[src/rtl/keypad_pkg.sv]
// Shared 7-segment definitions for keypad and timer displays.
// Patterns are active-low {g,f,e,d,c,b,a}.
package keypad_pkg;

   localparam logic [6:0] SEG_BLANK = 7'h7F;
   localparam logic [6:0] SEG_0     = 7'h40;
   localparam logic [6:0] SEG_1     = 7'h79;
   localparam logic [6:0] SEG_2     = 7'h24;
   localparam logic [6:0] SEG_3     = 7'h30;
   localparam logic [6:0] SEG_4     = 7'h19;
   localparam logic [6:0] SEG_5     = 7'h12;
   localparam logic [6:0] SEG_6     = 7'h02;
   localparam logic [6:0] SEG_7     = 7'h78;
   localparam logic [6:0] SEG_8     = 7'h00;
   localparam logic [6:0] SEG_9     = 7'h10;

   // Non-BCD codes render blank so a stray value never lights a bogus glyph.
   function automatic logic [6:0] bcd_to_seg(input logic [3:0] bcd);
      logic [6:0] pat;
      case (bcd)
         4'd0:    pat = SEG_0;
         4'd1:    pat = SEG_1;
         4'd2:    pat = SEG_2;
         4'd3:    pat = SEG_3;
         4'd4:    pat = SEG_4;
         4'd5:    pat = SEG_5;
         4'd6:    pat = SEG_6;
         4'd7:    pat = SEG_7;
         4'd8:    pat = SEG_8;
         4'd9:    pat = SEG_9;
         default: pat = SEG_BLANK;
      endcase
      return pat;
   endfunction

endpackage

[src/rtl/bcd_to_7seg.sv]
// Combinational BCD to active-low 7-segment decoder with blanking.
module bcd_to_7seg
   import keypad_pkg::*;
(
   input  logic [3:0] bcd,
   input  logic       blank,
   output logic [6:0] seg
);

   always_comb begin
      seg = blank ? SEG_BLANK : bcd_to_seg(bcd);
   end

endmodule

[src/rtl/keypad_digit_display.sv]
// Keypad digit entry buffer with a time-multiplexed 7-segment display.
// Digits shift in calculator style; unused leading digits are blanked.
module keypad_digit_display
   import keypad_pkg::*;
#(
   parameter int NDIGITS  = 4,
   parameter int SCAN_DIV = 4
) (
   input  logic                   clk,
   input  logic                   clearn,
   input  logic [3:0]             D,
   input  logic                   loadn,
   input  logic                   enablen,
   input  logic                   clr,
   output logic [4*NDIGITS-1:0]   digits_bcd,
   output logic [3:0]             count,
   output logic                   new_digit,
   output logic                   err,
   output logic [NDIGITS-1:0]     an,
   output logic [6:0]             seg
);

   localparam int CNT_W = (SCAN_DIV > 1) ? $clog2(SCAN_DIV) : 1;
   localparam int IDX_W = $clog2(NDIGITS);

   logic             loadn_q;
   logic             strobe;
   logic [CNT_W-1:0] scan_cnt;
   logic [IDX_W-1:0] idx;
   logic [3:0]       cur_digit;
   logic             cur_blank;
   logic [6:0]       cur_seg;
   logic [NDIGITS-1:0] cur_sel;

   assign strobe = ~loadn & loadn_q;

   always_ff @(posedge clk or negedge clearn) begin
      if (!clearn) begin
         loadn_q    <= 1'b1;
         digits_bcd <= '0;
         count      <= '0;
         new_digit  <= 1'b0;
         err        <= 1'b0;
      end else begin
         loadn_q   <= loadn;
         new_digit <= 1'b0;
         err       <= 1'b0;
         // clr swallows a coincident strobe without flagging it.
         if (clr) begin
            digits_bcd <= '0;
            count      <= '0;
         end else if (strobe && !enablen) begin
            if (D <= 4'd9) begin
               digits_bcd <= {digits_bcd[4*NDIGITS-5:0], D};
               if (count < 4'(NDIGITS))
                  count <= count + 4'd1;
               new_digit <= 1'b1;
            end else begin
               err <= 1'b1;
            end
         end
      end
   end

   always_ff @(posedge clk or negedge clearn) begin
      if (!clearn) begin
         scan_cnt <= '0;
         idx      <= '0;
      end else if (scan_cnt == CNT_W'(SCAN_DIV - 1)) begin
         scan_cnt <= '0;
         idx      <= (idx == IDX_W'(NDIGITS - 1)) ? '0 : idx + 1'b1;
      end else begin
         scan_cnt <= scan_cnt + 1'b1;
      end
   end

   always_comb begin
      cur_digit = '0;
      cur_sel   = '1;
      for (int unsigned i = 0; i < NDIGITS; i++) begin
         if (idx == IDX_W'(i)) begin
            cur_digit  = digits_bcd[4*i +: 4];
            cur_sel[i] = 1'b0;
         end
      end
      cur_blank = (idx != '0) && (4'(idx) >= count);
   end

   bcd_to_7seg u_dec (
      .bcd   (cur_digit),
      .blank (cur_blank),
      .seg   (cur_seg)
   );

   always_ff @(posedge clk or negedge clearn) begin
      if (!clearn) begin
         an  <= '1;
         seg <= SEG_BLANK;
      end else begin
         an  <= cur_sel;
         seg <= cur_seg;
      end
   end

endmodule

[config.mk]
export PLATFORM = ihp-sg13g2
export DESIGN_NAME = keypad_digit_display
export DESIGN_NICKNAME = d
export VERILOG_FILES = /design/src/rtl/keypad_pkg.sv /design/src/rtl/bcd_to_7seg.sv /design/src/rtl/keypad_digit_display.sv
export SDC_FILE = /design/constraint.sdc
export NUM_CORES = 1
export LEC_CHECK = 0
export BUFFER_PORTS_ARGS = -buffer_cell sg13g2_buf_2
export CORE_MARGIN = 17
export CORE_UTILIZATION = 36
export CTS_BUF_LIST = sg13g2_buf_4 sg13g2_buf_8
export CTS_CLUSTER_DIAMETER = 200
export DETAILED_ROUTE_END_ITERATION = 7
export SYNTH_ARGS = -nofsm -noshare
export SYNTH_HDL_FRONTEND = slang
export SYNTH_SLANG_ARGS = --single-unit
[constraint.sdc]
create_clock -name clk -period 2.5 [get_ports clk]
set_input_delay 0.375 -clock clk [delete_from_list [all_inputs] [get_ports clk]]
set_output_delay 0.375 -clock clk [all_outputs]
set_load 0.005 [all_outputs]
Yosys cells after proc, flatten, opt, wreduce, memory -nomap -nowiden
Memories as Yosys holds them, arrays and structs flattened.
Index checks and enable logic that the tools add are counted.

operators by class
  equality and inequality tests = 4
  $add $sub $neg = 3
  muxes and demuxes = 24
  bitwise logic cells = 2
  $lt $le $gt $ge = 3
  reduce and logical (&&, ||, !) cells = 10

operators with widths
  operator             count
  $mux 16              3
  $mux 4               8
  $mux 1               10
  $reduce_bool 2->1    4
  $mux 7               1
  $eq 2x2->1 const B   3
  $add 2x1->2 const B  2
  $add 4x1->4 const B  1
  $ge 2x4->1           1
  $le 4x4->1 const B   1
  $lt 4x3->1 const B   1
  $mux 2               2
  $reduce_and 3->1     1
  $eq 2x1->1 const B   1
  $logic_and 1x1->1    2
  $logic_not 2->1      1
  $reduce_and 2->1     1
  $and 1x1->1          1
  $logic_not 1->1      1
  $not 1->1            1

storage, ports and cells
  output and inout bits = 33
  register bits = 38
  memories = 1
  bits in read-only memories = 112

memory list
  name              depth  bits a word  read ports  clocked after memory_dff  wr ports  line              RTL
  (name not given)  16     7            1           0                         0         keypad_pkg.sv:20  case (bcd)

Depth between registers and ports, before layout
Gate-level depths: netlist of run 1.
An unclocked memory read counts as a cell.

  word-level depth = 7
  depth in mapped cells = 6

Cells and area by module
From an unflattened synthesis of run 1, not the netlist that was laid out.

second synthesis, totals
  cell total of the unflattened synthesis = 205
  area, all modules = 3521.8 µm²

modules (own cells, without submodules)
  module                cells each  instances  area each (µm²)
  keypad_digit_display  172         1          3160.7
  bcd_to_7seg           33          1          361.1

Least setup slack after synthesis of run 1
No wires, ideal clock.

  path type = input-to-reg
  from = input port D[2]
  to = register digits_bcd[11]
  path buffers = 2
  path slack = 1.355 ns
  setup time = 0.126 ns
  stages on the path = 6
  arrival time = 1.019 ns
  cells stage by stage = o21ai_1 and2_1 buf_2 buf_2 nand2_1 a21oi_1

between the ends
  word-level cells in the longest chain between the ends = 3

ends and longest elaborated chain
  element                      line                        RTL
  start: declaration           keypad_digit_display.sv:11  input logic [3:0] D,
  $le 4x4->1                   keypad_digit_display.sv:53  if (D <= 4'd9) begin
  $reduce_bool 2->1 (no line)  -
  $reduce_and 2->1 (no line)   -
  end signal: assignment       keypad_digit_display.sv:54  digits_bcd <= {digits_bcd[4*NDIGITS-5:0], D};
  end: declaration             keypad_digit_display.sv:15  output logic [4*NDIGITS-1:0] digits_bcd,

Every way passes these cells.
A chain may end at the register's enable or synchronous reset.

Worst setup path after layout of run 1
  from = register idx[0]
  to = register seg[6]

between the ends
  word-level cells in the longest chain between the ends = 7
  elaborated cells between the ends (all ways) = 13
  classes of those cells = order compare (1); eq/ne (3); mux (5); reduce/logical (3); memory (1)

ends and longest elaborated chain
  element                   line                         RTL
  start: declaration        keypad_digit_display.sv:29   logic [IDX_W-1:0] idx;
  start signal: assignment  keypad_digit_display.sv:71   idx <= (idx == IDX_W'(NDIGITS - 1)) ? '0 : idx + 1'b1;
  $logic_not 2->1           keypad_digit_display.sv:81   if (idx == IDX_W'(i)) begin
  $mux 4 (4 in series)      keypad_digit_display.sv:81
  $mem_v2 16x7              -
  $mux 7 (*)                bcd_to_7seg.sv:11            seg = blank ? SEG_BLANK : bcd_to_seg(bcd);
  end signal: assignment    keypad_digit_display.sv:101  seg <= cur_seg;
  end: declaration          keypad_digit_display.sv:20   output logic [6:0] seg

Mark *: on every way between the ends. The rest lies on a longest branch, timed or not.

==> results.txt, run 1 <==
- Warnings, synthesis: 1
- TritonCTS built the clock tree.
* Sequential area share after synthesis: 58.1%
- Capture point of the worst reg-to-reg path: seg[6]$_DFF_PN1_
* Unrepaired setup endpoints after global routing: false
- Launch point of the worst reg-to-reg path: idx[0]$_DFFE_PN0P_
- Once the floorplan was initialized, standard cells occupied 37.6% of the core.
- Between clock sinks in the finished design, the worst skew comes to 3.86 ps.
* Cell leakage power: 313 nW
- Switching share of power: 14.7%
- Most used DFF post-synth: sg13g2_dfrbpq_1
- Cell depth of the worst min-delay path: 2
- The worst path meets setup with 1200 ps of slack.
* Actual slew at the worst max-slew pin: 400 ps
- Pin count of the biggest net entering global routing: 9
- Before CTS, the worst setup slack after placement is 1030 ps.
* Synth cell count leaders: 38 x sg13g2_dfrbpq_1, 36 x sg13g2_nand2_1, 22 x sg13g2_a21oi_1
- Routability-driven placement finished with a final weighted congestion of 0.523.
* N_diodes: 0
* Core area: 8530 µm²
* CP endpoint kind: flip-flop
- The filler cells instantiated in the layout total 540.
* Mean instance size in the synthesized netlist: 18.3 µm²
* Setup fix buffers added after clock tree synthesis: 0
- Number of CTS-inserted buffers: 9
- Leading cell type by number of instances after synthesis: sg13g2_dfrbpq_1
- Data arrival at the endpoint of the critical path: 1410 ps
- Headroom to the max-slew limit came out at 84.0%.
* Initial antenna violation count: 0
- Via density per instance: 5.52
- NumNets Final: 244
* Die ar.: 16,500 µm²
- Clock-pin slew of the registers on the worst-case setup and hold paths: 40 ps
- Power Internal: 0.000968 W
* Total power per unit cell area: 307 nW/µm²
- The number of cells on the worst reg-to-reg path is 5.
- CTS Sinks: 38
* Total global routing overflow: 0
- In this run the tool buffered the top-level ports with 41 buffer cells.
* Overall die height: 128 µm
* Number of tap instances: 0
* Portion of total power attributed to the clock network: 24.0%
- For this block, the routed nets add up to 5490 µm of wire.
- Post-cts hold buffer count: 0
- The initialized floorplan defines 24 standard-cell rows.
- Number of detailed-routing iterations run before antenna repair: 4
- Synthesis produced 175 cells.
* CP Class: reg2reg
* Data required time of the worst path: 2610 ps
* I/O pins: 42
- From synthesis to final layout, the design area changed by 15.3%.
* Resize count post-CTS: 0
* Via total after detailed routing: 1,297
- Syn Std Cell Area: 3210 µm²
- The number of global-route vias before repair is 1,369.
- Cell at the root of the clock tree: sg13g2_buf_4
- Detailed placement finished with a half-perimeter wire length of 4250 µm.
- In this run the horizontal extent of the chip is 128 µm.
- Fraction of final layout cells with drive strength greater than 1: 22.6%
- The H-tree was split into 3 levels.
- Setup TNS after final layout: 0 ps
* Max Cap Viol: 0
- Fraction of power consumed by combinational cells: 3.9%
- STA classifies the critical path startpoint as a flip-flop.
* Period utilisation layout: 52.0%
- Iteration-0 DRC count of the detailed router: 57
- The synthesized design spends more area on one cell type than any other, namely sg13g2_dfrbpq_1.
- The critical path starts at idx[0]$_DFFE_PN0P_.
* Worst min-delay path startpoint: loadn
- Average detailed-routed wire length per instance: 23.4 µm
- R2R setup slack: 1200 ps
- VDD sags by at most 1.78 mV.
* Path category of the worst min-delay check: in2reg
* Reg power frac: 72.1%
- Max clock buf depth: 2
- Worst Hold End: loadn_q$_DFF_PN1_
* Result of the run: finished, final reports clean
- The count of nets left with antenna violations once routing finished came out at 0.
* Net switching power of the design: 0.000167 W
- Pins over their fanout limit: 0
* GRT Overall Usage: 4.81%
* Final count of negative-setup-slack endpoints: 0
- The routed design could run at a clock period as short as 1300 ps.
- Proportion of netlist area held by the largest area contributor: 58.1%
- Leading cell types by total area after synthesis: sg13g2_dfrbpq_1 58%, sg13g2_nand2_1 8.1%, sg13g2_a21oi_1 6.2%
* Count of cell types in the netlist: 25
* Global-route wire length before repair: 8440 µm
- Synthesis inferred 38 register bits.
* Hold Violations, Final: 0
- Along the worst path, the maximum fanout reaches 7.
- The number of nets in the synthesized netlist is 184.
- Highest achievable clock rate: 769 MHz
- Final count of pins violating max slew: 0
- After detailed routing, the number of remaining DRC violations is 0.
- Clk Latency, worst-skew pair: 220 ps
metrics by stage:
| step | hold WS, ps | utilization (%) | cell area [µm²] | cells | power, W |
|---|---|---|---|---|---|
| after floorplan | 259 | - | 3210 | 175 | 0.000847 |
| after global routing | 252 | 43.3 | 3700 | 235 | 0.00118 |
| after CTS | 259 | 43.3 | 3700 | 235 | 0.00114 |
| after detailed placement | 281 | 41.6 | 3550 | 224 | 0.000873 |
| after global placement | 278 | 41.6 | 3550 | 224 | 0.000872 |
| final | 271 | 43.3 | 3700 | 235 | 0.00113 |
placed cells by master (no fill, tap or decap):
| master | count |
|---|---|
| sg13g2_buf_1 | 16 |
| sg13g2_nor3_1 | 1 |
| sg13g2_xor2_1 | 3 |
| sg13g2_o21ai_1 | 5 |
| sg13g2_dfrbpq_1 | 38 |
| sg13g2_nand3_1 | 2 |
| sg13g2_and2_1 | 4 |
| sg13g2_inv_1 | 21 |
| sg13g2_nor2_1 | 11 |
| sg13g2_a221oi_1 | 2 |
| sg13g2_nand2_1 | 36 |
| sg13g2_nand4_1 | 1 |
| sg13g2_nand2_2 | 1 |
| sg13g2_buf_2 | 41 |
| sg13g2_or3_1 | 1 |
| sg13g2_nor2b_1 | 4 |
| sg13g2_nand2b_1 | 2 |
| sg13g2_or2_1 | 3 |
| sg13g2_buf_4 | 9 |
| sg13g2_nor4_1 | 1 |
| sg13g2_xnor2_1 | 2 |
| sg13g2_a21o_1 | 3 |
| sg13g2_a21oi_1 | 22 |
| sg13g2_mux4_1 | 4 |
| sg13g2_nor3_2 | 2 |
worst max path at each step:
stage | to | depth (start not counted)
final | seg[6]$_DFF_PN1_ | 5
after global routing | seg[6]$_DFF_PN1_ | 5
after CTS | seg[6]$_DFF_PN1_ | 5
after detailed placement | digits_bcd[11]$_DFFE_PN0P_ | 7
after global placement | digits_bcd[11]$_DFFE_PN0P_ | 7
after floorplan | digits_bcd[11]$_DFFE_PN0P_ | 6
power by group through the flow:
stage,combinational (W),clock [W],sequential (W)
CTS,0.0000448,0.000281,0.000819
detailed placement,0.0000447,0,0.000828
global placement,0.0000441,0,0.000828
floorplan,0.0000194,0,0.000828
global route,0.0000492,0.000309,0.000818
finish,0.0000438,0.000272,0.000819
worst max-delay path: stages (launching register included):
cell             delay, ps
sg13g2_dfrbpq_1        270
sg13g2_buf_1           220
sg13g2_nand2b_1        100
sg13g2_a221oi_1        370
sg13g2_a21o_1          180
sg13g2_nor2_1           40
routing by layer:
metal | routed length, µm | global-route usage, % | up-vias
Metal2 | 2720 | 11.1 | 568
Metal3 | 2720 | 8.43 | 7
Metal5 | 0 | 0 | -
Metal1 | - | - | 722
Metal4 | 55 | 0 | 0
area by class of cell:
cell class              count  area [µm²]  share of cell area [%]
flip-flops and latches     38        1860                    50.4
repair buffers             57         488                    13.2
inverters                  19         103                    2.80
clock buffers               9         131                    3.53
multi-input cells         110        1100                    29.8
clock inverters             2        10.9                   0.295
flip-flops by register name, summed over array words and instances, names as in the netlist:
signal	cells
digits_bcd	16
seg	7
an	4
count	4
idx	2
scan_cnt	2
err	1
loadn_q	1
new_digit	1
cell families (layout without fill, tap and decap cells):
family,count (synthesis),count (layout),share of synthesized area (%)
AOI/OAI and AO/OA,32,32,9.73
xor gates and xnor gates,5,5,2.26
buffers and inverters,27,87,7.58
DFF,38,38,58.1
muxes,4,4,4.75
and+or+nand+nor,69,69,17.6
Power figures use the tool's default switching activity.
==> run 2, diff against run 1 <==
- clock period: 2.5 -> 1.11 ns (I/O delays scaled with it)
==> run 2 against run 1 <==
Die area is the same. Utilization grew 1.7 points. Wire length grew 1.8%. Non-clock buffer count grew 14. Global-route usage grew 0.18 points.
==> results.txt, run 2 (synthesized netlist as in run 1, its figures left out) <==
* Final count of negative-setup-slack endpoints: 0
- Total power per unit cell area: 662 nW/µm²
- Register area: 1870 µm²
- Average detailed-routed wire length per instance: 22.5 µm
* Largest clock skew in the final design: 3.74 ps
- GP Congestion: 0.520
- The floorplan has 24 rows.
- Cell at the root of the clock tree: sg13g2_buf_4
* Iteration-0 DRC count of the detailed router: 82
- Dividing the detail-routed via count by the number of cells gives 5.61.
* Most frequent cells in the layout: 48 x sg13g2_buf_2, 36 x sg13g2_nand2_1, 36 x sg13g2_dfrbpq_1, 22 x sg13g2_a21oi_1
- Flip-flop count of the largest register, all copies and words added: 16
- The first TritonRoute pass finished after 4 iterations.
- Total power draw: 0.00254 W
- For this run, the total global-route usage over all layers was measured as 4.99%.
- The clock passes through at most 2 buffers.
- The tree built by TritonCTS fans out to 38 sinks.
* Crit-path max FO: 5
- Overall die height: 128 µm
- Pin count of the biggest net entering global routing: 9
- The number of antenna violations at the first check in global routing was 0.
* Headroom to the max-slew limit: 91.1%
- For the worst setup path, the data arrival time is 1140 ps.
- The max-fanout violation count was 0.
* Unrepaired setup endpoints after global routing: false
- The number of hold-slack violations in the final timing report was 0.
- Via total after detailed routing: 1,398
* Clock-pin slew of the registers on the worst-case setup and hold paths: 40 ps
- Total global routing overflow: 0
- In this run the remaining antenna-violating nets after routing total 0.
- The routed design could run at a clock period as short as 1060 ps.
* Final count of pins violating max slew: 0
- The run finished with clean final reports.
- Filler Cells Inserted: 532
- The worst-case IR drop observed on VDD is 6.11 mV.
- The initial utilization of the core area, before any placement, comes to 37.6%.
- The first global-routing pass estimated 8920 µm of wire.
- H-tree levels: 3
- The clock reaches the later pin of the worst-skew pair after 220 ps.
- In this run the worst hold path is classified as in2reg.
* Cell leakage power: 308 nW
- The multi-input combinational cells in the finished layout cover a total of 1100 µm².
* Cell area reported after detailed placement: 3650 µm²
* Most flops, register: digits_bcd
- For the pin with the worst max-slew slack, the measured transition is 223 ps.
- Routed WL: 5590 µm
- Die ar.: 16,500 µm²
- Detailed placer's ending HPWL: 4370 µm
- Largest registers: digits_bcd x16, seg x7
- Relative area change from synthesis to final layout: 19.7%
- Of the cells placed in the final design, the portion with a size suffix greater than 1 is 25.7%.
- The number of antenna diodes in the final layout is 0.
- Summed over all failing endpoints, the final setup total negative slack is 0 ps.
- Port buffering added 41 buffers.
- The number of global-route vias before repair was 1,400.
* NumNets Final: 258
* Highest achievable clock rate: 947 MHz
- In the finished design, the share of the clock period the worst path needs comes to 95.1%.
* Data required time of the worst path: 1200 ps
- The total area inside the core boundary comes to 8530 µm².
- During tapcell insertion the tool placed 0 well taps.
* Max Cap Viol: 0
- Critical path startpoint category: flip-flop
* CP endpoint kind: flip-flop
- Clock tree synthesis inserted a total of 9 buffers.
* Leading cell type in the layout, fill and taps excluded: sg13g2_buf_2
- After detailed routing, the number of remaining DRC violations is 0.
* Design area: 3840 µm²
- I/O pins: 42
* CP Class: reg2reg
* Die W: 128 µm
- Cells fill 45.0% of the core in the end.
- TritonCTS built the clock tree.
==> run 2: cell count changes in the layout (fill, tap and decap cells not counted) <==
| cell | previous run | this run |
|---|---|---|
| sg13g2_buf_2 | 41 | 48 |
| sg13g2_buf_8 | 0 | 1 |
| sg13g2_dfrbpq_2 | 0 | 2 |
| sg13g2_buf_4 | 9 | 10 |
| sg13g2_buf_1 | 16 | 21 |
| sg13g2_dfrbpq_1 | 38 | 36 |
==> run 2: final cells by class <==
cell class | instances | area share (%)
sequential | 38 | 48.6
multi-input combinational | 110 | 28.7
timing repair buffer | 71 | 16.3
clock buffer | 9 | 3.40
inverter | 19 | 2.70
clock inverter | 2 | 0.284
==> run 2: metal layers <==
metal	wire length, µm	vias to the layer above	global-route usage [%]
Metal5	0	-	0
Metal4	161	0	0
Metal3	2620	26	8.08
Metal2	2810	618	12.4
Metal1	-	754	-
==> run 2: stage by stage <==
step / setup WS (ps) / instances / hold slack (ps)
5_1_grt: 1.40 / 249 / 38.8
3_5_place_dp: -30.4 / 234 / 287
2_1_floorplan: 45.6 / 175 / 217
6_report: 54.3 / 249 / 66.6
4_1_cts: 21.2 / 245 / 53.5
3_3_place_gp: 21.6 / 234 / 283
==> run 2: final timing paths <==
kind | cells after the start | from | endpoint | slack [ps]
max | 4 | idx[0]$_DFFE_PN0P_ | seg[3]$_DFF_PN1_ | 50
min | 2 | loadn | loadn_q$_DFF_PN1_ | 70
max reg2reg | 4 | idx[0]$_DFFE_PN0P_ | seg[3]$_DFF_PN1_ | 50
min reg2reg | 1 | scan_cnt[1]$_DFF_PN0_ | scan_cnt[1]$_DFF_PN0_ | 290
max in group asynchronous | 2 | clearn | count[0]$_DFFE_PN0P_ | 660
min in group asynchronous | 2 | clearn | an[2]$_DFF_PN1_ | 310
==> run 2: timing repair <==
action,CTS,global route
hold buffers,0,0
pin swaps,0,0
setup buffers,0,4
endpoints found under the hold margin,0,0
gates resized for setup,1,4
setup endpoints to repair,5,5
==> run 2: where the power goes <==
group	switching, W	total (W)	internal, W
clock	0.000282	0.000584	0.000302
sequential	0.00000609	0.00185	0.00184
combinational	0.0000621	0.000109	0.0000472
total	0.000350	0.00254	0.00219
==> run 2: critical path: stages (launching register included) <==
cell,delay (ps)
sg13g2_dfrbpq_2,250
sg13g2_mux4_1,300
sg13g2_or2_1,150
sg13g2_a21o_1,150
sg13g2_nor3_2,80
==> run 3, diff against run 2 <==
- CORE_UTILIZATION: 36 -> 50
- PLACE_DENSITY: unset -> 0.79
==> run 3 against run 2 <==
Power increased by 0.26%. Non-clock buffer count decreased by 4. Die area is 21% lower. Largest power group unchanged.
==> results.txt, run 3 (synthesized netlist as in run 1, its figures left out) <==
* Result of the run: finished, final reports clean
- Highest achievable clock rate: 954 MHz
- The critical path is of the reg2reg type.
- In the final layout, the share of cells above drive strength 1 is 24.5%.
* Detailed placer's ending HPWL: 4050 µm
- Measured along the x axis, the die boundary spans 114 µm.
- Final count of pins violating max slew: 0
* Most flops, register: digits_bcd
- Clock-pin slew was measured on the worst setup and hold paths at 40 ps.
- Most frequent cells in the layout: 46 x sg13g2_buf_2, 37 x sg13g2_dfrbpq_1, 36 x sg13g2_nand2_1, 22 x sg13g2_a21oi_1, 21 x sg13g2_inv_1
* Cell leakage power: 161 nW
- Max-cap violations in this run came to 0.
- Final critical-path setup slack: 61.4 ps
- In this run the tightest slew margin relative to its limit is 90.7%.
* Cell at the root of the clock tree: sg13g2_buf_4
- Largest registers: digits_bcd x16, seg x7
* Overall die height: 114 µm
- In the final timing run, aggregate negative setup slack is 0 ps.
- TritonCTS built the clock tree.
- Average detailed-routed wire length per instance: 21.7 µm
* Cell depth of the worst min-delay path: 2
- Relative area change from synthesis to final layout: 18.4%
- 42 I/O pins were placed.
- CTS built an H-tree with a depth of 3.
- Prior to clock tree synthesis, the placed netlist has a worst setup slack of -9.87 ps.
* Number of tap instances: 0
- The total overflow left after global routing is 0.
- At the worst endpoint, the required time is 1210 ps.
* GP Congestion: 0.529
* Data arrival at the endpoint of the critical path: 1140 ps
- The worst register-to-register path has a depth of 4.
- The number of global-route vias before repair is 1,449.
- Global-route wire length before repair: 8760 µm
* CTS Sinks: 38
- Worst voltage drop across the vdd grid: 7.36 mV
* Critical path startpoint category: flip-flop
* Via total after detailed routing: 1,374
- The initial utilization of the core area, before any placement, comes to 53.2%.
- The register with the most flip-flops in the layout has 16 of them.
* Final core utilization: 63.0%
* Hold Violations, Final: 0
- Of the available clock period, the critical path in the final layout requires 94.5%.
* Core area: 6020 µm²
- With fillers left out, the area of the finished cells amounts to 3800 µm².
- Clk Latency, worst-skew pair: 220 ps
- Leading cell type in the layout, fill and taps excluded: sg13g2_buf_2
* CP endpoint kind: flip-flop
- NumNets Final: 254
- Routed WL: 5320 µm
- After the first detailed-routing iteration, the DRC count stood at 72.
- Pin count of the biggest net entering global routing: 9
- The die covers 13,000 µm².
- The tightest hold path in the finished design has a slack of 59.0 ps.
* Post-cts hold buffer count: 0
* Initial antenna violation count: 0
- Crit-path max FO: 5
- Dividing the detail-routed via count by the number of cells gives 5.61.
- N_diodes: 0
- Number of CTS-inserted buffers: 9
- The max-fanout violation count came to 0.
- At the pin with the least slew margin, the transition time is 233 ps.
* DRC Markers: 0
* Antenna Nets Post-Route: 0
- Between clock sinks in the finished design, the worst skew comes to 4.70 ps.
- The min-delay analysis places its worst path in the category in2reg.
- I/O Buffers: 41
* GRT Overall Usage: 6.13%
* Max clock buf depth: 2
- In this run the cell area measured after placement is 3630 µm².
* Total power per unit cell area: 671 nW/µm²
- Number of detailed-routing iterations run before antenna repair: 4
- Number of rows created at floorplan: 20
- Final min period: 1050 ps
* Final count of negative-setup-slack endpoints: 0
-- run 3: repair_timing --
item                                    in CTS  in global routing
setup buffers                                0                  2
endpoints found under the setup margin       4                  7
resized for setup                            1                  2
pin swaps                                    0                  1
-- run 3: path summary, 6_finish.rpt --
path | from | endpoint | slack, ps
min | loadn | loadn_q$_DFF_PN1_ | 60
min in group asynchronous | clearn | seg[1]$_DFF_PN1_ | 190
max in group asynchronous | clearn | count[1]$_DFFE_PN0P_ | 650
min reg2reg | scan_cnt[0]$_DFF_PN0_ | scan_cnt[0]$_DFF_PN0_ | 290
max reg2reg | idx[0]$_DFFE_PN0P_ | seg[3]$_DFF_PN1_ | 60
max | idx[0]$_DFFE_PN0P_ | seg[3]$_DFF_PN1_ | 60
-- run 3: metrics by stage --
step | power, W | instances
after floorplan | 0.00191 | 175
after global placement | 0.00197 | 232
after detailed placement | 0.00197 | 232
after CTS | 0.00256 | 243
after global routing | 0.00263 | 245
final | 0.00255 | 245
-- run 3: worst max-delay path, stage by stage (launching register included) --
cell and delay, ps:
sg13g2_dfrbpq_2 250, sg13g2_mux4_1 290, sg13g2_or2_1 150, sg13g2_a21o_1 150, sg13g2_nor3_2 80
-- run 3: final cells by class --
cell class	count	area, µm²
clock buffers	9	131
clock inverters	2	10.9
fillers	301	2230
inverters	19	103
multi-input cells	110	1100
flip-flops and latches	38	1860
repair buffers	67	586
-- run 3: where the power goes --
| part | internal [W] | total, W | switching [W] |
|---|---|---|---|
| Combinational | 0.0000464 | 0.000107 | 0.0000611 |
| Clock | 0.000302 | 0.000593 | 0.000291 |
| Sequential | 0.00184 | 0.00184 | 0.00000620 |
| Total | 0.00219 | 0.00255 | 0.000358 |
-- run 3: layer usage --
metal	vias to the layer above	wire length [µm]	track usage (%)
Metal3	23	2450	9.55
Metal1	744	-	-
Metal2	607	2780	15.7
Metal5	-	0	0
Metal4	0	93	0
